===== config.mk =====
export PLATFORM = asap7
export DESIGN_NAME = pipeline_elastic
export DESIGN_NICKNAME = d
export VERILOG_FILES = /design/src/rtl/pipeline_pkg.sv /design/src/rtl/pipeline_elastic_stage.sv /design/src/rtl/pipeline_elastic.sv
export SDC_FILE = /design/constraint.sdc
export NUM_CORES = 1
export LEC_CHECK = 0
export BUFFER_PORTS_ARGS = -buffer_cell BUFx2_ASAP7_75t_R
export CELL_PAD_IN_SITES_DETAIL_PLACEMENT = 1
export CELL_PAD_IN_SITES_GLOBAL_PLACEMENT = 2
export CORE_UTILIZATION = 42
export CORNER = TC
export DETAILED_ROUTE_END_ITERATION = 10
export PLACE_DENSITY_LB_ADDON = 0.1
export RECOVER_POWER = 50
export SLEW_MARGIN = 25
export SYNTH_ARGS = -nofsm -noshare
export SYNTH_HDL_FRONTEND = slang
export SYNTH_HIERARCHICAL = 1
export SYNTH_MINIMUM_KEEP_SIZE = 0
export SYNTH_SLANG_ARGS = --single-unit

===== constraint.sdc =====
# times in ps, capacitances in fF
create_clock -name clk -period 1070 [get_ports clk]
set_input_delay 160.5 -clock clk [delete_from_list [all_inputs] [get_ports clk]]
set_output_delay 160.5 -clock clk [all_outputs]
set_load 1 [all_outputs]

===== src/rtl/pipeline_pkg.sv =====
// ---------------------------------------------------------------------------
// pipeline_pkg
// Shared definitions for the elastic valid/ready pipeline.
//
// Handshake convention used by every stage and by the pipeline boundary:
//   - A beat moves across an interface on a rising clk edge where both
//     valid and ready are high.
//   - A producer that raises valid keeps valid and data unchanged until the
//     beat is taken (ready high at an edge).
//   - ready is allowed to depend combinationally on downstream ready, but
//     never on the valid of the same interface, so no combinational loop
//     forms between producer and consumer.
//
// Contents:
//   DEFAULT_DATA_WIDTH / DEFAULT_STAGES : default parameter values
//   cnt_width(stages)                   : bits needed to count 0..stages
// ---------------------------------------------------------------------------
package pipeline_pkg;

    localparam int DEFAULT_DATA_WIDTH = 32;
    localparam int DEFAULT_STAGES     = 4;

    // Occupancy must represent every value from 0 up to and including the
    // stage count, hence stages+1 distinct values.
    function automatic int cnt_width(input int stages);
        if (stages < 1) begin
            return 1;
        end
        return $clog2(stages + 1);
    endfunction

endpackage


===== src/rtl/pipeline_elastic_stage.sv =====
// ---------------------------------------------------------------------------
// pipeline_stage
// One register slice of the elastic pipeline. The slice accepts a new beat
// whenever it is empty or its current beat is leaving this cycle, so an
// empty slice keeps filling even while everything downstream is stalled.
//
// Ports:
//   clk       in   clock, rising edge
//   rst_n     in   synchronous active-low reset (clears valid and data)
//   flush     in   synchronous clear of valid only (data is kept)
//   in_data   in   payload from the previous slice / upstream
//   in_valid  in   valid from the previous slice / upstream
//   in_ready  out  this slice can take a beat this cycle
//   out_data  out  registered payload
//   out_valid out  registered valid
//   out_ready in   next slice / downstream can take our beat
// ---------------------------------------------------------------------------
module pipeline_stage
    import pipeline_pkg::*;
#(
    parameter int DATA_WIDTH = DEFAULT_DATA_WIDTH
) (
    input  logic                  clk,
    input  logic                  rst_n,
    input  logic                  flush,
    input  logic [DATA_WIDTH-1:0] in_data,
    input  logic                  in_valid,
    output logic                  in_ready,
    output logic [DATA_WIDTH-1:0] out_data,
    output logic                  out_valid,
    input  logic                  out_ready
);

    logic [DATA_WIDTH-1:0] data_q;
    logic                  valid_q;

    // Empty, or our beat is being taken this cycle: either way the register
    // is free to load at the coming edge.
    assign in_ready = out_ready | ~valid_q;

    // Reset wins over flush, flush wins over the normal load. Data is only
    // written when a real beat arrives so a bubble never disturbs the
    // payload register.
    always_ff @(posedge clk) begin
        if (!rst_n) begin
            valid_q <= 1'b0;
            data_q  <= '0;
        end else if (flush) begin
            valid_q <= 1'b0;
        end else if (in_ready) begin
            valid_q <= in_valid;
            if (in_valid) begin
                data_q <= in_data;
            end
        end
    end

    assign out_data  = data_q;
    assign out_valid = valid_q;

endmodule


===== src/rtl/pipeline_elastic.sv =====
// ---------------------------------------------------------------------------
// pipeline_elastic
// Parametrised STAGES-deep valid/ready pipeline with per-stage ready, so
// bubbles collapse while downstream is stalled. Adds a synchronous flush and
// a live occupancy count. The d_ready -> u_ready path is combinational by
// design; there is no skid buffer.
//
// Ports:
//   clk        in   clock, rising edge
//   rst_n      in   synchronous active-low reset
//   flush      in   synchronous clear of every stage valid
//   u_data     in   upstream payload
//   u_valid    in   upstream valid
//   u_ready    out  upstream ready (low during flush and reset)
//   d_data     out  downstream payload (last stage register)
//   d_valid    out  downstream valid (last stage valid)
//   d_ready    in   downstream ready
//   occupancy  out  number of stages holding a valid beat (0..STAGES)
// ---------------------------------------------------------------------------
module pipeline_elastic
    import pipeline_pkg::*;
#(
    parameter  int DATA_WIDTH = DEFAULT_DATA_WIDTH,
    parameter  int STAGES     = DEFAULT_STAGES,
    localparam int CNT_WIDTH  = cnt_width(STAGES)
) (
    input  logic                  clk,
    input  logic                  rst_n,
    input  logic                  flush,
    input  logic [DATA_WIDTH-1:0] u_data,
    input  logic                  u_valid,
    output logic                  u_ready,
    output logic [DATA_WIDTH-1:0] d_data,
    output logic                  d_valid,
    input  logic                  d_ready,
    output logic [CNT_WIDTH-1:0]  occupancy
);

    // Index 0 of each chain is the upstream side, index i+1 is the output of
    // stage i, so index STAGES is the downstream side.
    logic [DATA_WIDTH-1:0] chain_data [STAGES+1];
    logic [STAGES:0]       chain_valid;
    logic [STAGES:0]       chain_ready;

    assign chain_data[0]       = u_data;
    assign chain_valid[0]      = u_valid & u_ready;
    assign chain_ready[STAGES] = d_ready;

    // Masking with flush and rst_n tells the producer its beat was not taken
    // in those cycles; the stages themselves ignore input then anyway.
    assign u_ready = chain_ready[0] & ~flush & rst_n;

    for (genvar i = 0; i < STAGES; i++) begin : g_stage
        pipeline_stage #(
            .DATA_WIDTH (DATA_WIDTH)
        ) u_stage (
            .clk       (clk),
            .rst_n     (rst_n),
            .flush     (flush),
            .in_data   (chain_data[i]),
            .in_valid  (chain_valid[i]),
            .in_ready  (chain_ready[i]),
            .out_data  (chain_data[i+1]),
            .out_valid (chain_valid[i+1]),
            .out_ready (chain_ready[i+1])
        );
    end

    assign d_data  = chain_data[STAGES];
    assign d_valid = chain_valid[STAGES];

    // Popcount over the registered stage valids only; the upstream entry of
    // the chain is not storage and is excluded.
    always_comb begin
        occupancy = '0;
        for (int i = 1; i <= STAGES; i++) begin
            occupancy = occupancy + CNT_WIDTH'(chain_valid[i]);
        end
    end

endmodule


Word-level counts from Yosys, hierarchy flattened
Index checks and enable logic that the tools add are counted.
W data, S select, Z words.
- bits of input ports: 37
- output and inout bits: 37
- register bits: 132
- reduce and logical (&&, ||, !) cells: 5
- $add $sub $neg: 3
- bitwise gates (word level): 13
- operator list (operator ; number):
    $reduce_and A3 Y1 ; 4
    $not A1 Y1 ; 6
    $or A1 B1 Y1 ; 4
    $add A2 B1 Y3 ; 1
    $add A3 B1 Y3 ; 1
    $and A1 B1 Y1 ; 3
    $add A1 B1 Y2 ; 1
    $reduce_or A2 Y1 ; 1

Longest topological paths before layout
Gate-level depths: netlist (run 1).
- depth after elaboration: 9
- mapped depth: 13
- depth with buffers taken out: 12

Modules after synthesis
The synthesis (run 1) kept the hierarchy.
- by module, submodules not included (module ; seq. area each (um^2) ; area an instance (um^2) ; cells an instance ; instances):
    pipeline_stage ; 9.623 ; 20.645 ; 153 ; 4
    pipeline_elastic ; 0.000 ; 1.108 ; 11 ; 1

Least setup slack after synthesis (run 1)
No wires, ideal clock.
- path kind: input to output
- start point: input port d_ready
- end point: output port u_ready
- data required time: 909.5 ps
- data arrival time: 306.3 ps
- stages on the path: 9
- setup slack: 603.2 ps
- path buffers: 0
- cell sequence: NOR2x2 -> INVx4 -> NOR2x2 -> INVx4 -> NOR2x2 -> INVx4 -> NOR2x2 -> INVx4 -> AND3x1
- longest elaborated chain between the ends: 6
- RTL lines (what ; RTL line ; RTL):
    start: declaration ; pipeline_elastic.sv:35 ; input logic d_ready,
    $or A1 B1 Y1 ; pipeline_elastic_stage.sv:39 ; assign in_ready = out_ready | ~valid_q;
    via chain_ready[3] ; pipeline_elastic.sv:43 ; logic [STAGES:0] chain_ready;
    $or A1 B1 Y1 ; pipeline_elastic_stage.sv:39 ;
    via chain_ready[2] ; pipeline_elastic.sv:43 ;
    $or A1 B1 Y1 ; pipeline_elastic_stage.sv:39 ;
    via chain_ready[1] ; pipeline_elastic.sv:43 ;
    $or A1 B1 Y1 ; pipeline_elastic_stage.sv:39 ;
    via chain_ready[0] ; pipeline_elastic.sv:43 ;
    $and A1 B1 Y1 (2 in series) ; pipeline_elastic.sv:51 ; assign u_ready = chain_ready[0] & ~flush & rst_n;
    end: declaration ; pipeline_elastic.sv:32 ; output logic u_ready,
The timed path passes the listed nets, and every way through them passes these cells.

Worst setup path after layout (run 1)
Ends and elaborated chain as after synthesis.

==> impl_metrics.csv, run 1 <==
group,metric,value,unit
status,status,"finished with violations",
status,failed_checks,"max-slew violations",
power_and_ir_drop,seq_power_share,47.7,%
hold_path,hold_class,"flop to flop",
job,maxCapViolCount,0,
power_and_ir_drop,powerDensity,3470,mW/mm^2
yosys,synthTopCellsByArea,"DFFHQNx1 46%, OA211x2 18%, OR4x1 14%",
critical_path,r2r-start,"g_stage[3].u_stage/out_valid$_SDFFE_PP0P_",
critical_path,required,910,ps
timing,fin_crit,695,ps
critical_path,r2r_end,"g_stage[0].u_stage/out_data[26]$_SDFFE_PN0P_",
power_and_ir_drop,pwr-share-clk,48.2,%
yosys,synth_most_common_cell,"INVx1",
yosys,synth_ff_type,"DFFHQNx1",
yosys,ys_types,20,
power_and_ir_drop,intPower,0.248,mW
critical_path,endpoint_kind,"primary output",
yosys,yosys_warnings,36,
clocking,clkTransAtPathRegs,15,ps
clocking,clkSinkCount,132,
global_routing,grt_pass1_wl,2600,um
power_and_ir_drop,combPwrFrac,4.1,%
yosys,netlist_area,83.7,um^2
clocking,h-tree-depth,4,
critical_path,crit_fanout,34,
yosys,yosys.area_share.simple,18.9,%
clocking,numCtsBuffers,17,
yosys,synth_fa_ha_area_share,0.244,%
place,hpwl,1090,um
timing,worst_slew_pin_slew,320,ps
yosys,postSynth.asyncResetShare,0,%
place,dpl_worst_slack,377,ps
yosys,synth_comb_area_leader,"simple AND/OR/NAND/NOR gates",
hold_path,min_to,"g_stage[0].u_stage/out_data[23]$_SDFFE_PN0P_",
routing,vias,5518,
global_routing,grt_pass1_vias,5749,
yosys,yosys.area.top_type,"DFFHQNx1",
routing,wl,1620,um
yosys,ys_seq_elements,132,
finish,nNetsFinal,695,
die,die_area,260,um^2
clocking,cts_tree,"built",
critical_path,worstSetupPathType,"primary input to primary output",
routing,drc,0,
critical_path,r2r_slack,498,ps
die,initial_utilization,43.3,%
hold_path,holdCritStartpoint,"g_stage[0].u_stage/out_data[23]$_SDFFE_PN0P_",
yosys,avgSynthCellArea,0.134,um^2
global_routing,grt_max_degree,108,
global_routing,grt_usage,7.59,%
timing,fmax,1440,MHz
yosys,synth-xor-area-share,0.192,%
routing,viasPerCell,7.15,
timing,slew_headroom,-0.0999,%
finish,register_area,38.5,um^2
routing,first_pass_iters,4,
timing,layout_setup_ws,375,ps
timing,rsz0062_at_grt,"no",
timing,final_max_slew_viol_count,7,
clocking,clk_latency,83,ps
yosys,seq_area_frac_synth,46.0,%
place,port_buffers,73,
die,die_h,16.1,um
finish,drive_above_1_share,39.7,%
clocking,cts_hold_buf,0,
clocking,ctsResizeCount,0,
power_and_ir_drop,p_sw_share,21.1,%
timing,setup_viol,0,
timing,final_hold_viol_count,0,
critical_path,slowest_delay,60,ps
critical_path,cp_top_family,"simple AND/OR/NAND/NOR gates",
routing,wl_per_cell,2.09,um
yosys,postSynthCellCount,623,
global_routing,grt_overflow_total,0,
place,gp_congestion,0.509,
power_and_ir_drop,peakVddDrop,0.00133,V
clocking,clock_path_buffers,2,
timing,post-route-period-util,64.9,%
critical_path,startpoint_type,"primary input",
clocking,cts_setup_buffers,0,
finish,area_delta_synth_final,8.36,%
power_and_ir_drop,switchingPower,0.0666,mW
yosys,yosys-top-cells-count,"140 x INVx1, 132 x DFFHQNx1, 128 x OA211x2, 116 x OR4x1, 36 x BUFx2",
die,ios,74,
critical_path,path_cells,"BUFx2, NOR2x2, INVx4, NOR2x2, INVx4, NOR2x2, INVx4, NOR2x2, INVx4, AND3x1, BUFx2",
routing,ant_nets,0,
finish,num_antenna_cells,0,
power_and_ir_drop,power_leakage,88.2,nW
critical_path,rr_worst_depth,12,
critical_path,critPathSlowestCell,"NOR2x2",
critical_path,cp.arrival,534,ps
die,die_w,16.1,um
critical_path,critPathBufInv,6,
yosys,synth_compound_area_share,18.5,%
routing,drtIter0Drc,210,
yosys,synth.top_cell.area_share,46.0,%
hold_path,whs_path_depth,3,
timing,finalSetupTns,0,ps
clocking,cts_root_buf,"BUFx4",
timing,finClkSkew,4.66,ps
die,core_area,193,um^2
finish,nFillCells,1262,
die,rows,51,
finish,multi_input_area,31.7,um^2
yosys,synth_nets,661,
==> power by group through the flow <==
stage | clock network (mW) | registers [mW] | logic (mW)
after global placement | 0 | 0.155 | 0.0129
final | 0.152 | 0.150 | 0.0130
after CTS | 0.153 | 0.150 | 0.0131
after floorplan | 0 | 0.155 | 0.0103
after global routing | 0.158 | 0.150 | 0.0137
after detailed placement | 0 | 0.155 | 0.0131
==> kinds of logic (layout without fill, tap and decap cells) <==
| kind of cell | count (synthesis) | after routing |
|---|---|---|
| AOI/OAI and AO/OA | 133 | 133 |
| xor gates and xnor gates | 1 | 1 |
| adders and majority gates | 1 | 1 |
| buffers and inverters | 208 | 255 |
| DFF | 132 | 132 |
| and+or+nand+nor | 148 | 148 |
==> cell type report <==
class | count | share of cell area (%)
flip-flops and latches | 132 | 42.4
multi-input cells | 283 | 34.9
inverters | 148 | 7.40
repair buffers | 75 | 6.13
clock buffers | 27 | 5.40
well taps | 102 | 3.28
clock inverters | 5 | 0.434
==> layer usage <==
layer  global-route usage, %  vias up  wire length, um
M1                         -     2264                -
M2                      14.7     3024              602
M3                      16.7      158              873
M4                      2.29       72               61
M5                      3.10        0               78
M6                         0        0                0
M7                         0        -                0
==> stage by stage <==
step	hold slack, ps	cells	utilization [%]	total power [mW]	area, um^2
2_1_floorplan	68.8	623	-	0.165	83.7
3_3_place_gp	69.7	740	44.2	0.167	85.4
3_5_place_dp	72.1	740	44.2	0.168	85.4
4_1_cts	72.3	772	46.9	0.317	90.7
5_1_grt	75.0	772	46.9	0.322	90.7
6_report	71.7	772	46.9	0.315	90.7
==> how the worst max path moves through the flow <==
stage	startpoint	endpoint	slack (ps)	cells past startpoint
detailed placement	d_ready	u_ready	377	11
CTS	d_ready	u_ready	377	11
floorplan	d_ready	u_ready	603	9
global placement	d_ready	u_ready	384	11
global route	d_ready	u_ready	351	11
finish	d_ready	u_ready	375	11
==> placed cells by master, fill, tap and decap left out <==
cell	synthesis	routed
BUFx6f	0	1
BUFx2	36	76
DFFHQNx1	132	132
BUFx24	0	1
INVx3	0	4
NOR2x2	5	5
AND3x1	1	1
FAx1	1	1
AOI21x1	1	1
AND3x4	4	4
INVx2	4	4
BUFx3	12	1
INVx4	4	4
OR4x1	116	116
AND4x1	1	1
BUFx4	0	1
BUFx4f	0	4
XOR2x2	1	1
BUFx10	0	18
OR4x2	12	12
OA211x2	128	128
AND4x2	1	1
OAI21x1	4	4
INVx5	0	1
NAND2x1	8	8
INVx1	140	140
==> state kept, by name (all words and copies together), names as in the netlist <==
| signal | count |
|---|---|
| g_stage.u_stage/out_valid | 4 |
| g_stage.u_stage/out_data | 128 |
==> tightest hold or removal path: stages (launching register included) <==
cell	delay, ps
DFFHQNx1	48
INVx1	12
NAND2x1	15
OAI21x1	10
(Power assumes the default switching activity.)
==> run 2: changes to the inputs <==
Settings changed: ABC_AREA from default to 1, CORE_UTILIZATION 42 to 37.
Clock period 1070 ps to 580 ps, I/O delays scaled along.
==> run 2 against run 1 <==
Net effect:
- the flow still finishes with violations (max-slew violations)
- die area increased by 37%
- critical path depth decreased by 5
- total power increased by 93%
- clock power increased by 110%
- non-clock buffer count increased by 6
- critical endpoint is now occupancy[2]
- sequential share of layout area decreased by 8.9 points
- clock skew increased by 1.2 ps
- worst setup slack got worse by 270 ps
- core utilization decreased by 6.1 points
- highest routed layer unchanged
==> impl_metrics.csv, run 2 <==
group,metric,value,unit
status,status,"finished with violations",
status,failed_checks,"max-slew violations",
critical_path,required,493,ps
critical_path,startpoint_type,"flop",
die,die_h,18.8,um
die,die_area,355,um^2
finish,largest_register_ffs,128,
clocking,clock_path_buffers,2,
routing,wl_m2,831,um
hold_path,hold_class,"primary input to flop",
critical_path,r2r_slack,175,ps
finish,final_cell_mix,"136 x INVx1, 132 x DFFHQNx1, 130 x AOI21x1",
timing,post-route-period-util,81.1,%
finish,area_delta_synth_final,9.21,%
finish,nNetsFinal,832,
critical_path,crit_fanout,5,
timing,final_hold_viol_count,0,
routing,dr_wl_m4,81,um
global_routing,grt_max_degree,34,
clocking,clkSinkCount,132,
timing,final_max_slew_viol_count,64,
place,gp_congestion,0.519,
timing,worst_slew_pin_slew,409,ps
die,core_area,281,um^2
routing,first_pass_iters,3,
timing,rsz0062_at_grt,"no",
clocking,cts_root_buf,"BUFx4",
clocking,clk_latency,85,ps
yosys,synth_ff_type,"DFFHQNx1",
clocking,cts_tree,"built",
yosys,netlist_area,105,um^2
die,initial_utilization,37.3,%
finish,final_cells,930,
yosys,synth_nets,792,
global_routing,grt_pass1_wl,2870,um
global_routing,grt_pass1_vias,5706,
place,port_buffers,73,
routing,wl,1670,um
finish,num_antenna_cells,0,
clocking,cts_setup_buffers,0,
yosys,avgSynthCellArea,0.139,um^2
yosys,synthTopCellsByArea,"DFFHQNx1 37%, NAND3x1 20%, AOI21x1 14%",
clocking,numCtsBuffers,17,
yosys,yosys-top-cells-count,"140 x INVx1, 132 x DFFHQNx1, 130 x AOI21x1, 128 x NAND3x1, 128 x OAI21x1",
routing,wl_m3,725,um
die,ios,74,
timing,fin_hold_ws,31.3,ps
timing,fin_crit,470,ps
routing,drtIter0Drc,90,
clocking,clkTransAtPathRegs,17,ps
timing,fmax,2130,MHz
place,hpwl,1240,um
critical_path,cp.arrival,383,ps
timing,setup_viol,0,
yosys,yosys.area.top_type,"DFFHQNx1",
global_routing,grt_usage,6.10,%
critical_path,endpoint_kind,"primary output",
power_and_ir_drop,power_leakage,97.4,nW
power_and_ir_drop,powerDensity,5310,mW/mm^2
yosys,postSynthCellCount,754,
die,die_w,18.8,um
clocking,ctsResizeCount,0,
clocking,h-tree-depth,4,
yosys,seq_area_frac_synth,36.7,%
power_and_ir_drop,peakVddDrop,0.00197,V
routing,viasPerCell,6.28,
global_routing,grt_overflow_total,0,
finish,final_common_cell,"INVx1",
critical_path,worstSetupPathType,"flop to primary output",
timing,finClkSkew,5.83,ps
routing,ant_nets,0,
place,dp.cells,899,
clocking,cts_hold_buf,0,
job,maxCapViolCount,0,
yosys,synth_most_common_cell,"INVx1",
routing,vias,5837,
yosys,ys_types,21,
die,rows,62,
timing,finalSetupTns,0,ps
finish,drive_above_1_share,17.9,%
yosys,yosys_warnings,36,
yosys,postSynth.asyncResetShare,0,%
yosys,ys_seq_elements,132,
timing,slew_headroom,-27.7,%
yosys,synth.top_cell.area_share,36.7,%
routing,drc,0,
routing,wl_per_cell,1.80,um
-- run 2: cell types whose count changed in the layout (fill, tap and decap cells not counted), sizes merged, moves of 4 or more --
| cell | change |
|---|---|
| OA211 | -124 |
| OR4 | -128 |
| OAI21 | +124 |
| NOR2 | +4 |
| NAND3 | +128 |
| AOI21 | +129 |
| BUF | +7 |
| AND3 | -5 |
-- run 2: logic make-up after synthesis --
| family | Yosys count | synth area share [%] |
|---|---|---|
| and+or+nand+nor | 146 | 21.9 |
| DFF | 132 | 36.7 |
| AOI/OAI and AO/OA | 262 | 29.1 |
| xor gates and xnor gates | 1 | 0.153 |
| buffers and inverters | 212 | 11.9 |
| adders and majority gates | 1 | 0.194 |
-- run 2: final cells by class --
class                      count  area (um^2)
clock inverter                 3        0.219
multi-input combinational    410         53.7
sequential                   132         38.5
inverter                     152         6.94
timing repair buffer          81         5.98
tap                          124         3.62
fill                        1631          167
clock buffer                  28         5.69
-- run 2: final timing paths --
check                                                     from                                            to  cells past startpoint
setup / recovery     g_stage[0].u_stage/out_valid$_SDFFE_PP0P_                                  occupancy[2]                      6
hold reg to reg   g_stage[3].u_stage/out_data[19]$_SDFFE_PN0P_  g_stage[3].u_stage/out_data[19]$_SDFFE_PN0P_                      3
setup reg to reg     g_stage[3].u_stage/out_valid$_SDFFE_PP0P_   g_stage[0].u_stage/out_data[4]$_SDFFE_PN0P_                     14
hold / removal                                      u_data[20]  g_stage[0].u_stage/out_data[20]$_SDFFE_PN0P_                      3
-- run 2: stage by stage --
step                setup slack (ps)  utilization [%]  area [um^2]  power (mW)
floorplan                       40.5                -          105       0.299
global placement                 151             38.8          109       0.305
detailed placement               146             38.8          109       0.305
CTS                              104             40.9          115       0.613
global route                    91.4             40.8          115       0.622
finish                           110             40.8          115       0.608
-- run 2: per-layer routing --
metal  track usage, %  vias to the layer above  part of all wire (%)
M1                  -                     2533                     -
M2               15.3                     3139                    50
M3               10.7                      136                    43
M4               2.28                       29                   4.9
M5               1.70                        0                   1.9
M6                  0                        0                     0
M7                  0                        -                     0
-- run 2: worst max-delay path, cell delays in order (launching register included) --
cell and delay (ps):
DFFHQNx1 62, INVx1 40, INVx1 25, FAx1 91, AND2x4 43, AND2x4 19, BUFx2 18
-- run 2: power by group --
part	total [mW]	internal [mW]	switching [mW]
Sequential	0.273	0.273	0.000413
Clock	0.312	0.203	0.108
Combinational	0.0230	0.00612	0.0168
==> run 3: changes to the inputs <==
Settings changed: ABC_AREA 1 to 0, CORE_UTILIZATION 37 to 39.
Clock period 580 ps to 445 ps, I/O delays scaled along.
==> run 3 against run 2 <==
Net effect:
- the run still ends with max-slew violations unresolved
- core utilization rose by 3.1 points
- total power up 27%
- wire length unchanged
- sequential power rose by 32%
- largest cell class is now sequential cells
==> impl_metrics.csv, run 3 (synthesis gave the netlist of run 1 again) <==
group,metric,value,unit
clocking,h-tree-depth,4,
global_routing,grt_max_degree,103,
job,maxCapViolCount,0,
critical_path,worstSetupPathType,"flop to primary output",
critical_path,critPathSlowestCell,"DFFHQNx1",
timing,worst_slew_pin_slew,347,ps
timing,final_hold_viol_count,0,
place,hpwl,1130,um
critical_path,crit_end,"occupancy[1]",
die,die_w,16.6,um
clocking,clk_latency,83,ps
die,core_area,209,um^2
critical_path,startpoint_type,"flop",
finish,area_delta_synth_final,9.48,%
routing,first_pass_iters,4,
timing,post-route-period-util,91.9,%
clocking,cts_tree,"built",
clocking,clock_path_buffers,2,
die,initial_utilization,40.1,%
timing,slew_headroom,-8.34,%
timing,final_max_slew_viol_count,84,
critical_path,cp-startpoint,"g_stage[1].u_stage/out_valid$_SDFFE_PP0P_",
timing,fmax,2450,MHz
status,failed_checks,"max-slew violations",
critical_path,r2r-start,"g_stage[3].u_stage/out_valid$_SDFFE_PP0P_",
clocking,cts_hold_buf,0,
hold_path,hold_class,"primary input to flop",
global_routing,grt_pass1_vias,5718,
status,status,"finished with violations",
critical_path,crit_fanout,5,
global_routing,grt_pass1_wl,2660,um
critical_path,rr_worst_depth,12,
timing,rsz0062_at_grt,"no",
routing,drc,0,
die,rows,53,
finish,nNetsFinal,702,
timing,setup_viol,0,
routing,vias,5624,
critical_path,crit_path_frequent_cell,"INVx1",
routing,drtIter0Drc,237,
die,die_area,277,um^2
clocking,cts_root_buf,"BUFx4",
power_and_ir_drop,peakVddDrop,0.00231,V
critical_path,path_cells,"INVx1, INVx1, FAx1, BUFx3, AND4x2, NOR2x2, BUFx2",
routing,wl_per_cell,2.13,um
clocking,numCtsBuffers,17,
global_routing,grt_usage,7.36,%
finish,largest_register_ffs,128,
finish,num_antenna_cells,0,
place,gp_congestion,0.525,
global_routing,grt_overflow_total,0,
critical_path,cp.arrival,342,ps
routing,viasPerCell,7.18,
critical_path,r2r_end,"g_stage[0].u_stage/out_data[26]$_SDFFE_PN0P_",
critical_path,r2r_slack,76,ps
die,die_h,16.6,um
clocking,clkSinkCount,132,
critical_path,slowest_delay,62,ps
timing,finalSetupTns,0,ps
finish,final_common_cell,"INVx1",
place,port_buffers,73,
finish,drive_above_1_share,40.3,%
die,ios,74,
routing,ant_nets,0,
timing,fin_crit,409,ps
critical_path,endpoint_kind,"primary output",
power_and_ir_drop,powerDensity,8410,mW/mm^2
critical_path,required,378,ps
routing,wl,1670,um
timing,finClkSkew,5.46,ps
power_and_ir_drop,power_leakage,89.7,nW
finish,final_cell_mix,"140 x INVx1, 132 x DFFHQNx1, 128 x OA211x2",
power_and_ir_drop,p_total,0.771,mW
clocking,clkTransAtPathRegs,15,ps
==> run 3: how the worst min path moves through the flow <==
stage	startpoint	to	slack [ps]	cells past startpoint
after floorplan	g_stage[0].u_stage/out_data[23]$_SDFFE_PN0P_	g_stage[0].u_stage/out_data[23]$_SDFFE_PN0P_	69	3
after global placement	g_stage[3].u_stage/out_data[23]$_SDFFE_PN0P_	g_stage[3].u_stage/out_data[23]$_SDFFE_PN0P_	69	3
after detailed placement	g_stage[3].u_stage/out_data[23]$_SDFFE_PN0P_	g_stage[3].u_stage/out_data[23]$_SDFFE_PN0P_	72	3
after CTS	u_data[23]	g_stage[0].u_stage/out_data[23]$_SDFFE_PN0P_	18	4
after global routing	u_data[23]	g_stage[0].u_stage/out_data[23]$_SDFFE_PN0P_	17	4
final	u_data[23]	g_stage[0].u_stage/out_data[23]$_SDFFE_PN0P_	21	4
==> run 3: area by class of cell <==
class	instances	area, um^2
Clock buffer	27	5.13
Tap cell	106	3.09
Clock inverter	5	0.365
Timing Repair Buffer	82	6.17
Sequential cell	132	38.5
Fill cell	1349	117
Inverter	148	6.71
Multi-Input combinational cell	283	31.7
==> run 3: per-stage QoR <==
step                      setup WS [ps]  cell area (um^2)  hold WS (ps)  util (%)  std cells
after floorplan                    86.1              83.7          68.8         -        623
after global placement             66.3              86.1          69.2      41.3        750
after detailed placement           63.8              86.1          72.0      41.3        750
after CTS                          7.81              91.6          17.9      43.9        782
after global routing               19.3              91.6          16.6      43.9        783
final                              36.2              91.6          21.3      43.9        783
==> run 3: repair_timing <==
action                                  CTS  global route
setup buffers                             0             1
endpoints found under the setup margin    0             1
resized for setup                         0             0
==> run 3: routing by layer <==
metal / routed length, um / part of all wire [%] / track usage (%)
M4: 55 / 3.3 / 1.85
M2: 644 / 39 / 14.7
M5: 77 / 4.6 / 3.34
M3: 892 / 53 / 15.8
M7: 0 / 0 / 0
M6: 0 / 0 / 0
==> run 3: worst max-delay path, delay by kind of cell (launching register included) <==
family	cells	cell delay (ps)
adders and majority gates	1	42
buffers and inverters	4	99
DFF	1	62
and+or+nand+nor	2	55
==> run 3: power by group <==
| group | total [mW] | switching [mW] | internal (mW) | leakage (nW) |
|---|---|---|---|---|
| clock | 0.378 | 0.140 | 0.238 | 7.90 |
| combinational | 0.0319 | 0.0194 | 0.0125 | 52.9 |
| sequential | 0.361 | 0.00130 | 0.360 | 29.0 |
